===== src/rtl/stop_watch_core.sv =====
// stop_watch_core: centisecond elapsed-time counter (hour:min:sec:csec).
// A prescaler divides clk down to TICK_HZ; each prescaler wrap advances a
// cascaded csec/sec/min/hour chain. tick, rollover and running are registered.
module stop_watch_core #(
  parameter int CLK_FREQ = 100_000_000,
  parameter int TICK_HZ  = 100
) (
  input  logic       clk,
  input  logic       reset,
  input  logic       run_stop,
  input  logic       clear,
  input  logic       mode,
  output logic [6:0] csec,
  output logic [5:0] sec,
  output logic [5:0] min,
  output logic [4:0] hour,
  output logic       tick,
  output logic       rollover,
  output logic       running
);

  localparam int DIV = CLK_FREQ / TICK_HZ;
  localparam int PW  = (DIV > 1) ? $clog2(DIV) : 1;

  generate
    if (DIV < 2) begin : g_div_check
      $error("stop_watch_core: CLK_FREQ / TICK_HZ must be at least 2");
    end
  endgenerate

  logic [PW-1:0] presc;
  logic          en;
  logic          step;
  logic          at_max;

  // Counting only in stopwatch mode; clear blocks the enable so a clear
  // edge can never also produce a step, tick or rollover.
  assign en     = mode & run_stop & ~clear;
  assign step   = en && (presc == PW'(DIV - 1));
  assign at_max = (csec == 7'd99) && (sec == 6'd59) && (min == 6'd59) && (hour == 5'd23);

  // Prescaler: holds while disabled so a resume finishes the partial period.
  always_ff @(posedge clk or posedge reset) begin
    if (reset) begin
      presc <= '0;
    end else if (clear) begin
      presc <= '0;
    end else if (step) begin
      presc <= '0;
    end else if (en) begin
      presc <= presc + PW'(1);
    end
  end

  // Cascaded time fields; every carry is resolved on the same step edge.
  always_ff @(posedge clk or posedge reset) begin
    if (reset) begin
      csec <= '0;
      sec  <= '0;
      min  <= '0;
      hour <= '0;
    end else if (clear) begin
      csec <= '0;
      sec  <= '0;
      min  <= '0;
      hour <= '0;
    end else if (step) begin
      if (csec == 7'd99) begin
        csec <= '0;
        if (sec == 6'd59) begin
          sec <= '0;
          if (min == 6'd59) begin
            min <= '0;
            if (hour == 5'd23) begin
              hour <= '0;
            end else begin
              hour <= hour + 5'd1;
            end
          end else begin
            min <= min + 6'd1;
          end
        end else begin
          sec <= sec + 6'd1;
        end
      end else begin
        csec <= csec + 7'd1;
      end
    end
  end

  // Status pulses and the registered enable.
  always_ff @(posedge clk or posedge reset) begin
    if (reset) begin
      tick     <= 1'b0;
      rollover <= 1'b0;
      running  <= 1'b0;
    end else begin
      tick     <= step;
      rollover <= step & at_max;
      running  <= en;
    end
  end

endmodule


===== config.mk =====
export PLATFORM = asap7
export DESIGN_NAME = stop_watch_core
export DESIGN_NICKNAME = d
export VERILOG_FILES = /design/src/rtl/stop_watch_core.sv
export SDC_FILE = /design/constraint.sdc
export NUM_CORES = 1
export LEC_CHECK = 0
export CAP_MARGIN = 0
export CORE_MARGIN = 1
export CORE_UTILIZATION = 40
export CORNER = BC
export CTS_CLUSTER_SIZE = 10
export DETAILED_ROUTE_END_ITERATION = 12
export DONT_BUFFER_PORTS = 1
export SLEW_MARGIN = 10
export SYNTH_ARGS = -nofsm -noshare
export SYNTH_HDL_FRONTEND = slang
export SYNTH_SLANG_ARGS = --single-unit

===== constraint.sdc =====
# times in ps, capacitances in fF
create_clock -name clk -period 720 [get_ports clk]
set_input_delay 72 -clock clk [delete_from_list [all_inputs] [get_ports clk]]
set_output_delay 72 -clock clk [all_outputs]
set_load 3 [all_outputs]

==> impl_metrics.csv, run 1 <==
group,metric,value,unit
yosys,synth_top_flop_cell,"DFFASRHQNx1",
sta,rsz0062_at_grt,"no",
sta,skew,4.693,ps
worst_setup_path,max_stage_delay,65,ps
routing,drc_errors,0,
worst_setup_path,worst-r2r-cell-count,6,
worst_setup_path,cp.arrival,293,ps
worst_setup_path,path_max_fanout,13,
yosys,yosys.area.top_type_share,0.4523,
sta,finalCritPeriodShare,0.3651,
yosys,synthCells,279,
sta,setup_viol,0,
power_and_ir_drop,pwr-share-clk,0.469,
place,placedCellCount,389,
place,dp_hpwl,538.8,microns
yosys,synth-seq-cells,47,
floorplan,rows,36,
routing,postRouteAntennaNets,0,
power_and_ir_drop,pwr-share-seq,0.451,
yosys,syn_area,39.40,sq um
clock_tree,path_clk_slew,32,ps
global_route,grt_overflow,0,
global_route,grt_pass1_vias,2486,
routing,first_pass_iters,3,
floorplan,start_util,0.4101,
floorplan,die_y,11.92,microns
power_and_ir_drop,p_leak,18.92,nW
yosys,synth_compound_area_frac,0.1210,
clock_tree,cts_tree,"built",
yosys,avgSynthCellArea,0.1412,sq um
place,port_buffers,0,
status,status,"complete, no violations",
worst_setup_path,worstSetupPathType,"reg -> reg",
yosys,synth_comb_area_leader,"simple AND/OR/NAND/NOR gates",
worst_setup_path,cpMaxStageDelayCell,"DFFASRHQNx1",
flow_run,cap_viol_max_count,0,
cells_and_area,utilization,0.4542,
sta,final.setup.tns,0,ps
floorplan,dieWidth,11.92,microns
power_and_ir_drop,internal-power,82.68,uW
sta,slew_headroom,0.5366,
yosys,synth_commonest_cells,"DFFASRHQNx1 (47), INVx1 (37), OR3x1 (27), AND2x2 (19), NAND2x1 (17)",
routing,wire_per_inst,1.841,microns
worst_setup_path,crit_chain,"OR3x1, OR4x1, OR4x2, OR5x1, XNOR2x2, AND2x2",
routing,via_per_inst,6.693,
sta,max_freq,3804,MHz
yosys,synth.largest_area_cell,"DFFASRHQNx1",
worst_setup_path,crit_buf_inv,0,
cells_and_area,drive_gt1_frac,0.2031,
clock_tree,clock_sinks,47,
power_and_ir_drop,power_frac_comb,0.080,
worst_setup_path,endpoint_kind,"flop",
worst_setup_path,worst_setup_path_start_kind,"flop",
clock_tree,cts_root_buf,"BUFx2",
sta,worstMarginPinSlew,148.3,ps
global_route,track_usage,0.06527,
worst_setup_path,reg2reg_from,"presc[17]",
hold_path,hp-start,"clear",
global_route,grt_pass1_wl,1178,microns
yosys,ys_seq_area_frac,0.4523,
worst_setup_path,r2r_slack,457,ps
worst_setup_path,cp_top_family,"simple AND/OR/NAND/NOR gates",
hold_path,hold_class,"in -> reg",
power_and_ir_drop,power_switching,40.50,uW
yosys,ys_warn_count,1,
clock_tree,cts_buffers,5,
cells_and_area,num-nets-final,329,
sta,final_max_slew_viol_count,0,
floorplan,core,96.05,sq um
worst_setup_path,rr_endpoint,"sec[4]",
routing,vias,2657,
yosys,yosys.area_share.simple,0.3079,
floorplan,dieArea,142.2,sq um
routing,drt_iter0_markers,109,
sta,hold_viol,0,
hold_path,whs_path_depth,1,
clock_tree,ctsResizeCount,0,
yosys,synth.most_common_cell,"DFFASRHQNx1",
power_and_ir_drop,ir_worst_vdd,0.8567,mV
cells_and_area,final_cells,397,
yosys,synthTopCellsByArea,"DFFASRHQNx1 (45%), OR3x1 (6.0%), AND2x2 (4.2%)",
yosys,synth_fa_ha_area_frac,0,
yosys,synth_cell_types,30,
yosys,async_flop_share,1.000,
cells_and_area,syn_to_final_growth,10.73,%
worst_setup_path,required,750,ps
global_route,grt_max_degree,48,
place,place.gp.congestion,0.5356,
hold_path,holdPathEnd,"sec[5]",
sta,fin_crit,262.9,ps
yosys,synth-xor-area-share,0.05292,
routing,wirelength,731,microns
clock_tree,clk_latency,42,ps
power_and_ir_drop,switching_share,0.3287,
clock_tree,postCtsSetupRepairBufs,0,
clock_tree,cts_buffer_depth,2,
power_and_ir_drop,power.density,2824,mW/mm^2
cells_and_area,num_antenna_cells,0,
clock_tree,cts.htree.levels,2,
floorplan,io_pins,32,
clock_tree,hold_buffers,0,
how the worst max path moves through the flow:
| stage | startpoint | to | slack [ps] | depth (start not counted) |
|---|---|---|---|---|
| 6_report | presc[17] | sec[4] | 457 | 6 |
| 5_1_grt | presc[17] | sec[4] | 453 | 6 |
| 4_1_cts | presc[17] | sec[4] | 459 | 6 |
| 3_5_place_dp | clear | presc[19] | 458 | 5 |
| 3_3_place_gp | clear | presc[19] | 460 | 5 |
| 2_1_floorplan | mode | presc[13] | 476 | 6 |
registers in the layout, summed over array words and instances, names as in the netlist:
register and cells:
csec 7, min 6, sec 6, hour 5, rollover 1, running 1
tick 1, presc 20
cell type report:
type | count | area, sq um
inverter | 39 | 1.735
clock buffer | 7 | 0.7727
fill | 503 | 52.43
tie | 47 | 2.056
timing repair buffer | 1 | 0.08748
sequential | 47 | 17.82
clock inverter | 1 | 0.07290
tap | 72 | 2.100
multi-input combinational | 183 | 18.98
routing by layer:
metal  GRT usage  vias to the layer above  wire length [microns]
M1             -                     1002                      -
M3        0.1348                      135                    370
M2        0.1444                     1499                    270
M6             0                        0                      0
M4       0.02342                       21                     68
M5       0.01557                        0                     21
M7             0                        -                      0
power groups by stage:
| stage | sequential, mW | combinational, mW | clock, mW |
|---|---|---|---|
| after floorplan | 0.0573 | 0.00953 | 0 |
| after global placement | 0.0574 | 0.00976 | 0 |
| after detailed placement | 0.0574 | 0.00986 | 0 |
| after CTS | 0.0555 | 0.00986 | 0.0590 |
| after global routing | 0.0556 | 0.0106 | 0.0619 |
| final | 0.0555 | 0.00983 | 0.0578 |
stage by stage:
stage	hold slack [ps]	instance area [sq um]	power (mW)	setup WS, ps
finish	23.77	43.62	0.1232	457.1
global route	18.96	43.62	0.1281	453.3
CTS	22.01	43.62	0.1244	458.8
detailed placement	45.67	42.78	0.06723	458.4
global placement	45.87	42.78	0.06713	459.9
floorplan	41.98	41.41	0.06680	475.6
worst reg2reg max path, stage by stage, from the launching register on:
cell and delay (ps):
DFFASRHQNx1 65, OR3x1 31, OR4x1 28, OR4x2 48, OR5x1 44, XNOR2x2 23, AND2x2 14
kinds of logic after synthesis:
family,Yosys count
AOI/OAI and AO/OA,43
xor gates and xnor gates,13
and+or+nand+nor,127
other,1
buffers and inverters,48
DFF,47
cell usage in the layout (no fill, tap or decap), types with 10 or more instances in the layout:
cell,instances
DFFASRHQNx1,47
OAI21x1,10
TIEHIx1,47
OR5x1,11
INVx1,37
OR3x1,27
AND2x2,19
NAND2x1,17
OR4x1,11
AND3x1,12
Power figures use the tool's default switching activity.
==> inputs of run 2 (changes only) <==
==> constraint.sdc (replaced) <==
# times in ps, capacitances in fF
create_clock -name clk -period 270 [get_ports clk]
set_input_delay 27 -clock clk [delete_from_list [all_inputs] [get_ports clk]]
set_output_delay 27 -clock clk [all_outputs]
set_load 3 [all_outputs]
==> run 2 against run 1 <==
Net effect: global-route usage is 0.14 points higher; register-to-register slack worse by 430 ps; flip-flop and latch count unchanged; sequential power rose to 2.6 times the previous value; clock skew up 0.096 ps; largest cell class unchanged; final area up 2.7%; power grew 140%; worst hold slack got worse by 23 ps; non-clock buffer count rose by 18; via count increased by 5.2%.
==> impl_metrics.csv, run 2 (synthesized netlist as in run 1, its figures left out) <==
group,metric,value,unit
routing,first_pass_iters,3,
power_and_ir_drop,power_switching,109.2,uW
cells_and_area,num-nets-final,347,
clock_tree,cts_root_buf,"BUFx2",
floorplan,io_pins,32,
place,port_buffers,0,
worst_setup_path,worst_setup_path_start_kind,"flop",
worst_setup_path,cp_common_cell,"OR5x1",
routing,top_layer_used,"M5",
power_and_ir_drop,power.density,6577,mW/mm^2
power_and_ir_drop,power_frac_comb,0.107,
routing,via_per_inst,6.749,
place,place.gp.congestion,0.5150,
clock_tree,cts_tree,"built",
worst_setup_path,worst-r2r-cell-count,6,
cells_and_area,drive_gt1_frac,0.2427,
routing,postRouteAntennaNets,0,
routing,drc_errors,0,
power_and_ir_drop,p_leak,20.83,nW
sta,final.setup.tns,0,ps
cells_and_area,top_regs,"presc x20, csec x7",
hold_path,hold_class,"in -> async",
worst_setup_path,cpMaxStageDelayCell,"DFFASRHQNx1",
sta,max_freq,4035,MHz
global_route,grt_max_degree,48,
status,status,"complete, no violations",
sta,skew,4.789,ps
sta,holdWs,1.064,ps
floorplan,dieWidth,11.92,microns
floorplan,rows,36,
sta,setup_viol,0,
clock_tree,ctsResizeCount,0,
routing,vias,2794,
worst_setup_path,rr_endpoint,"hour[4]",
routing,wirelength,744,microns
routing,dr_wl_m3,359,microns
worst_setup_path,required,297,ps
power_and_ir_drop,pwr-share-seq,0.500,
cells_and_area,syn_to_final_growth,13.77,%
floorplan,core,96.05,sq um
sta,fin_crit,247.8,ps
flow_run,cap_viol_max_count,0,
cells_and_area,largest_reg_flops,20,
clock_tree,postCtsSetupRepairBufs,0,
global_route,track_usage,0.06669,
power_and_ir_drop,power,294.8,uW
power_and_ir_drop,switching_share,0.3704,
sta,finalCritPeriodShare,0.9179,
global_route,grt_pass1_wl,1209,microns
sta,worstMarginPinSlew,103.3,ps
clock_tree,cts.htree.levels,2,
clock_tree,clock_sinks,47,
floorplan,die_y,11.92,microns
power_and_ir_drop,pwr-share-clk,0.393,
worst_setup_path,worstSetupPathType,"reg -> reg",
worst_setup_path,cp.arrival,275,ps
cells_and_area,largest_register,"presc",
sta,rsz0062_at_grt,"no",
cells_and_area,final_cell_mix,"DFFASRHQNx1 (47), TIEHIx1 (47), INVx1 (37), OR3x1 (27), AND2x2 (19)",
worst_setup_path,endpoint_kind,"flop",
clock_tree,hold_buffers,3,
sta,final_max_slew_viol_count,0,
worst_setup_path,max_stage_delay,55,ps
routing,m4_wirelength,64,microns
place,dp_hpwl,540.3,microns
worst_setup_path,path_max_fanout,6,
routing,drt_iter0_markers,104,
sta,hold_viol,0,
clock_tree,path_clk_slew,33,ps
clock_tree,clk_latency,42,ps
global_route,grt_pass1_vias,2564,
sta,slew_headroom,0.6772,
cells_and_area,num_antenna_cells,0,
floorplan,dieArea,142.2,sq um
floorplan,start_util,0.4101,
routing,wire_per_inst,1.797,microns
worst_setup_path,crit_chain,"OR2x2, OR5x1, OR5x1, OR3x2, OR3x1, AOI21x1",
global_route,grt_overflow,0,
worst_setup_path,reg2reg_from,"csec[1]",
power_and_ir_drop,ir_worst_vdd,2.418,mV
clock_tree,cts_buffers,5,
worst_setup_path,r2r_slack,22,ps
clock_tree,cts_buffer_depth,2,
power_and_ir_drop,internal-power,185.6,uW
routing,wirelength_m2,296,microns
==> run 2: changes by cell type in the layout (fill, tap and decap cells not counted) <==
cell / change
BUFx3: +15
BUFx12: -1
BUFx2: +4
BUFx8: -1
==> run 2: critical path, delay by kind of cell (launching register included) <==
family,cells,cell delay (ps)
DFF,1,55
AOI/OAI and AO/OA,1,9
and+or+nand+nor,5,168
==> run 2: through the flow <==
step / setup WS [ps] / utilization / instances / cell area (sq um)
finish: 22.16 / 0.4666 / 414 / 44.82
global route: 16.81 / 0.4666 / 414 / 44.82
CTS: 24.41 / 0.4666 / 414 / 44.82
detailed placement: 29.89 / 0.4590 / 404 / 44.09
global placement: 31.96 / 0.4590 / 404 / 44.09
floorplan: 27.04 / - / 325 / 41.41
==> run 2: area by class of cell <==
cell class                      count  area (sq um)
Tap cell                           72         2.100
Clock inverter                      1       0.07290
Sequential cell                    47         17.82
Fill cell                         504         51.23
Inverter                           39         1.735
Tie cell                           47         2.056
Timing Repair Buffer               19         1.618
Clock buffer                        6        0.4374
Multi-Input combinational cell    183         18.98
==> run 2: how the worst max path moves through the flow <==
stage          startpoint   endpoint  slack, ps
2_1_floorplan    presc[4]  presc[13]         27
3_3_place_gp      csec[1]    hour[3]         32
3_5_place_dp     presc[4]     sec[4]         30
4_1_cts           csec[1]    hour[4]         24
5_1_grt           csec[1]    hour[4]         17
6_report          csec[1]    hour[4]         22
==> run 2: routing by layer <==
layer / global-route usage / up-vias
M1: - / 1037
M2: 0.1578 / 1593
M3: 0.1326 / 142
M4: 0.01938 / 22
M5: 0.01617 / 0
M6: 0 / 0
M7: 0 / -
==> run 2: power by group through the flow <==
| stage | sequential (mW) | combinational (mW) | clock [mW] |
|---|---|---|---|
| 6_report | 0.147 | 0.0314 | 0.116 |
| 5_1_grt | 0.148 | 0.0337 | 0.123 |
| 4_1_cts | 0.147 | 0.0315 | 0.118 |
| 3_5_place_dp | 0.152 | 0.0289 | 0 |
| 3_3_place_gp | 0.152 | 0.0289 | 0 |
| 2_1_floorplan | 0.153 | 0.0254 | 0 |
==> inputs of run 3 (changes only) <==
--- a/config.mk
+++ b/config.mk
@@ -7,7 +7,7 @@
 export LEC_CHECK = 0
 export CAP_MARGIN = 0
 export CORE_MARGIN = 1
-export CORE_UTILIZATION = 40
+export CORE_UTILIZATION = 36
 export CORNER = BC
 export CTS_CLUSTER_SIZE = 10
 export DETAILED_ROUTE_END_ITERATION = 12
==> run 3 against run 2 <==
Net effect: final area grew 0.94%; register-to-register slack lost 13 ps; non-clock buffer count grew 1; setup slack lost 13 ps; clock-buffer cell count is the same; cell count grew 1.4%; clock power grew 28%; die area grew 9.2%; global-route usage shrank 0.34 points; sequential power is essentially flat; critical path type unchanged; critical endpoint unchanged; largest cell class unchanged; largest power group is now the clock network.
==> impl_metrics.csv, run 3 (synthesized netlist as in run 1, its figures left out) <==
group,metric,value,unit
cells_and_area,design_area,45.24,sq um
place,place_area,44.03,sq um
sta,slew_headroom,0.6607,
clock_tree,clock_sinks,47,
cells_and_area,num_antenna_cells,0,
clock_tree,cts.htree.levels,2,
cells_and_area,num-fill-cells,580,
power_and_ir_drop,ir_worst_vdd,3.142,mV
cells_and_area,largest_reg_flops,20,
clock_tree,cts_buffers,5,
cells_and_area,final_cells,420,
floorplan,dieWidth,12.46,microns
clock_tree,cts_root_buf,"BUFx2",
place,port_buffers,0,
flow_run,cap_viol_max_count,0,
worst_setup_path,endpoint_kind,"flop",
clock_tree,postCtsSetupRepairBufs,0,
worst_setup_path,worst_setup_path_start_kind,"flop",
power_and_ir_drop,power_switching,118.5,uW
global_route,grt_overflow,0,
global_route,track_usage,0.06330,
sta,finalCritPeriodShare,0.9655,
clock_tree,path_clk_slew,32,ps
sta,max_freq,3836,MHz
floorplan,start_util,0.3684,
cells_and_area,num-nets-final,348,
power_and_ir_drop,power.density,7267,mW/mm^2
sta,fin_crit,260.7,ps
power_and_ir_drop,p_leak,20.94,nW
routing,drc_errors,0,
worst_setup_path,path_max_fanout,6,
cells_and_area,syn_to_final_growth,14.84,%
worst_setup_path,cp.arrival,292,ps
worst_setup_path,required,302,ps
sta,setup_viol,0,
routing,postRouteAntennaNets,0,
routing,vias,2746,
cells_and_area,drive_gt1_frac,0.2471,
sta,worstMarginPinSlew,108.6,ps
power_and_ir_drop,power_frac_comb,0.098,
power_and_ir_drop,internal-power,210.2,uW
sta,hold_viol,0,
place,dp_hpwl,546.4,microns
sta,skew,4.695,ps
power_and_ir_drop,pwr-share-clk,0.454,
clock_tree,clk_latency,44,ps
place,place.gp.congestion,0.5380,
sta,final.setup.tns,0,ps
routing,via_per_inst,6.538,
power_and_ir_drop,pwr-share-seq,0.448,
floorplan,io_pins,32,
routing,drt_iter0_markers,66,
power_and_ir_drop,power,328.8,uW
floorplan,core,106.9,sq um
routing,wirelength,759,microns
clock_tree,cts_tree,"built",
worst_setup_path,worstSetupPathType,"reg -> reg",
clock_tree,hold_buffers,5,
place,placedCellCount,406,
cells_and_area,final_cell_mix,"DFFASRHQNx1 (47), TIEHIx1 (47), INVx1 (37), OR3x1 (27), AND2x2 (19)",
cells_and_area,top_regs,"presc x20, csec x7",
cells_and_area,multi_input_area,18.98,sq um
cells_and_area,regArea,17.82,sq um
power_and_ir_drop,switching_share,0.3606,
status,status,"complete, no violations",
sta,final_max_slew_viol_count,0,
floorplan,rows,38,
clock_tree,ctsResizeCount,0,
global_route,grt_pass1_vias,2672,
routing,first_pass_iters,3,
global_route,grt_max_degree,48,
hold_path,hold_class,"in -> reg",
global_route,grt_pass1_wl,1258,microns
routing,wire_per_inst,1.807,microns
floorplan,dieArea,155.3,sq um
sta,rsz0062_at_grt,"no",
sta,holdWs,5.813,ps
clock_tree,cts_buffer_depth,2,
floorplan,die_y,12.46,microns
cells_and_area,largest_register,"presc",
[run 3: cell types whose count changed in the layout (fill, tap and decap cells not counted), sizes merged]
| cell | delta |
|---|---|
| INV | +1 |
| BUF | +1 |
[run 3: final timing paths]
path,slack (ps),from,to,depth (start not counted)
max in group asynchronous,229,reset,presc[6],3
hold / removal,6,run_stop,presc[17],3
hold reg to reg,48,presc[14],presc[14],1
min in group asynchronous,10,reset,min[0],3
setup reg to reg,9,csec[1],hour[4],7
setup / recovery,9,csec[1],hour[4],7
[run 3: power groups by stage]
stage          registers [mW]  clock network (mW)  logic, mW
2_1_floorplan           0.153                   0     0.0254
3_3_place_gp            0.152                   0     0.0290
3_5_place_dp            0.152                   0     0.0292
4_1_cts                 0.147               0.151     0.0319
5_1_grt                 0.148               0.158     0.0347
6_report                0.147               0.149     0.0322
[run 3: area by class of cell]
type	count	share of cell area
Clock inverter	2	0.003867
Tie cell	47	0.04544
Sequential cell	47	0.3938
Clock buffer	6	0.01321
Timing Repair Buffer	20	0.03674
Multi-Input combinational cell	183	0.4196
Inverter	39	0.03835
Tap cell	76	0.04898
[run 3: stage by stage]
step,setup WS (ps),utilization
2_1_floorplan,27.04,-
3_5_place_dp,28.48,0.4118
5_1_grt,2.735,0.4231
3_3_place_gp,30.69,0.4118
6_report,9.303,0.4231
4_1_cts,10.78,0.4224
[run 3: routing by layer]
layer,GRT usage,wire (microns),part of all wire,vias to the layer above
M7,0,0,0,-
M6,0,0,0,0
M5,0.02301,32,0.042,0
M4,0.01911,57,0.075,25
M3,0.1232,374,0.49,130
M2,0.1460,295,0.39,1551
M1,-,-,-,1040
[run 3: worst max-delay path, cell delays in order (launching register included)]
cell and delay (ps):
DFFASRHQNx1 55, OR2x2 27, OR5x1 49, OR5x1 38
OR3x2 30, OR3x1 24, AOI21x1 9, BUFx2 15
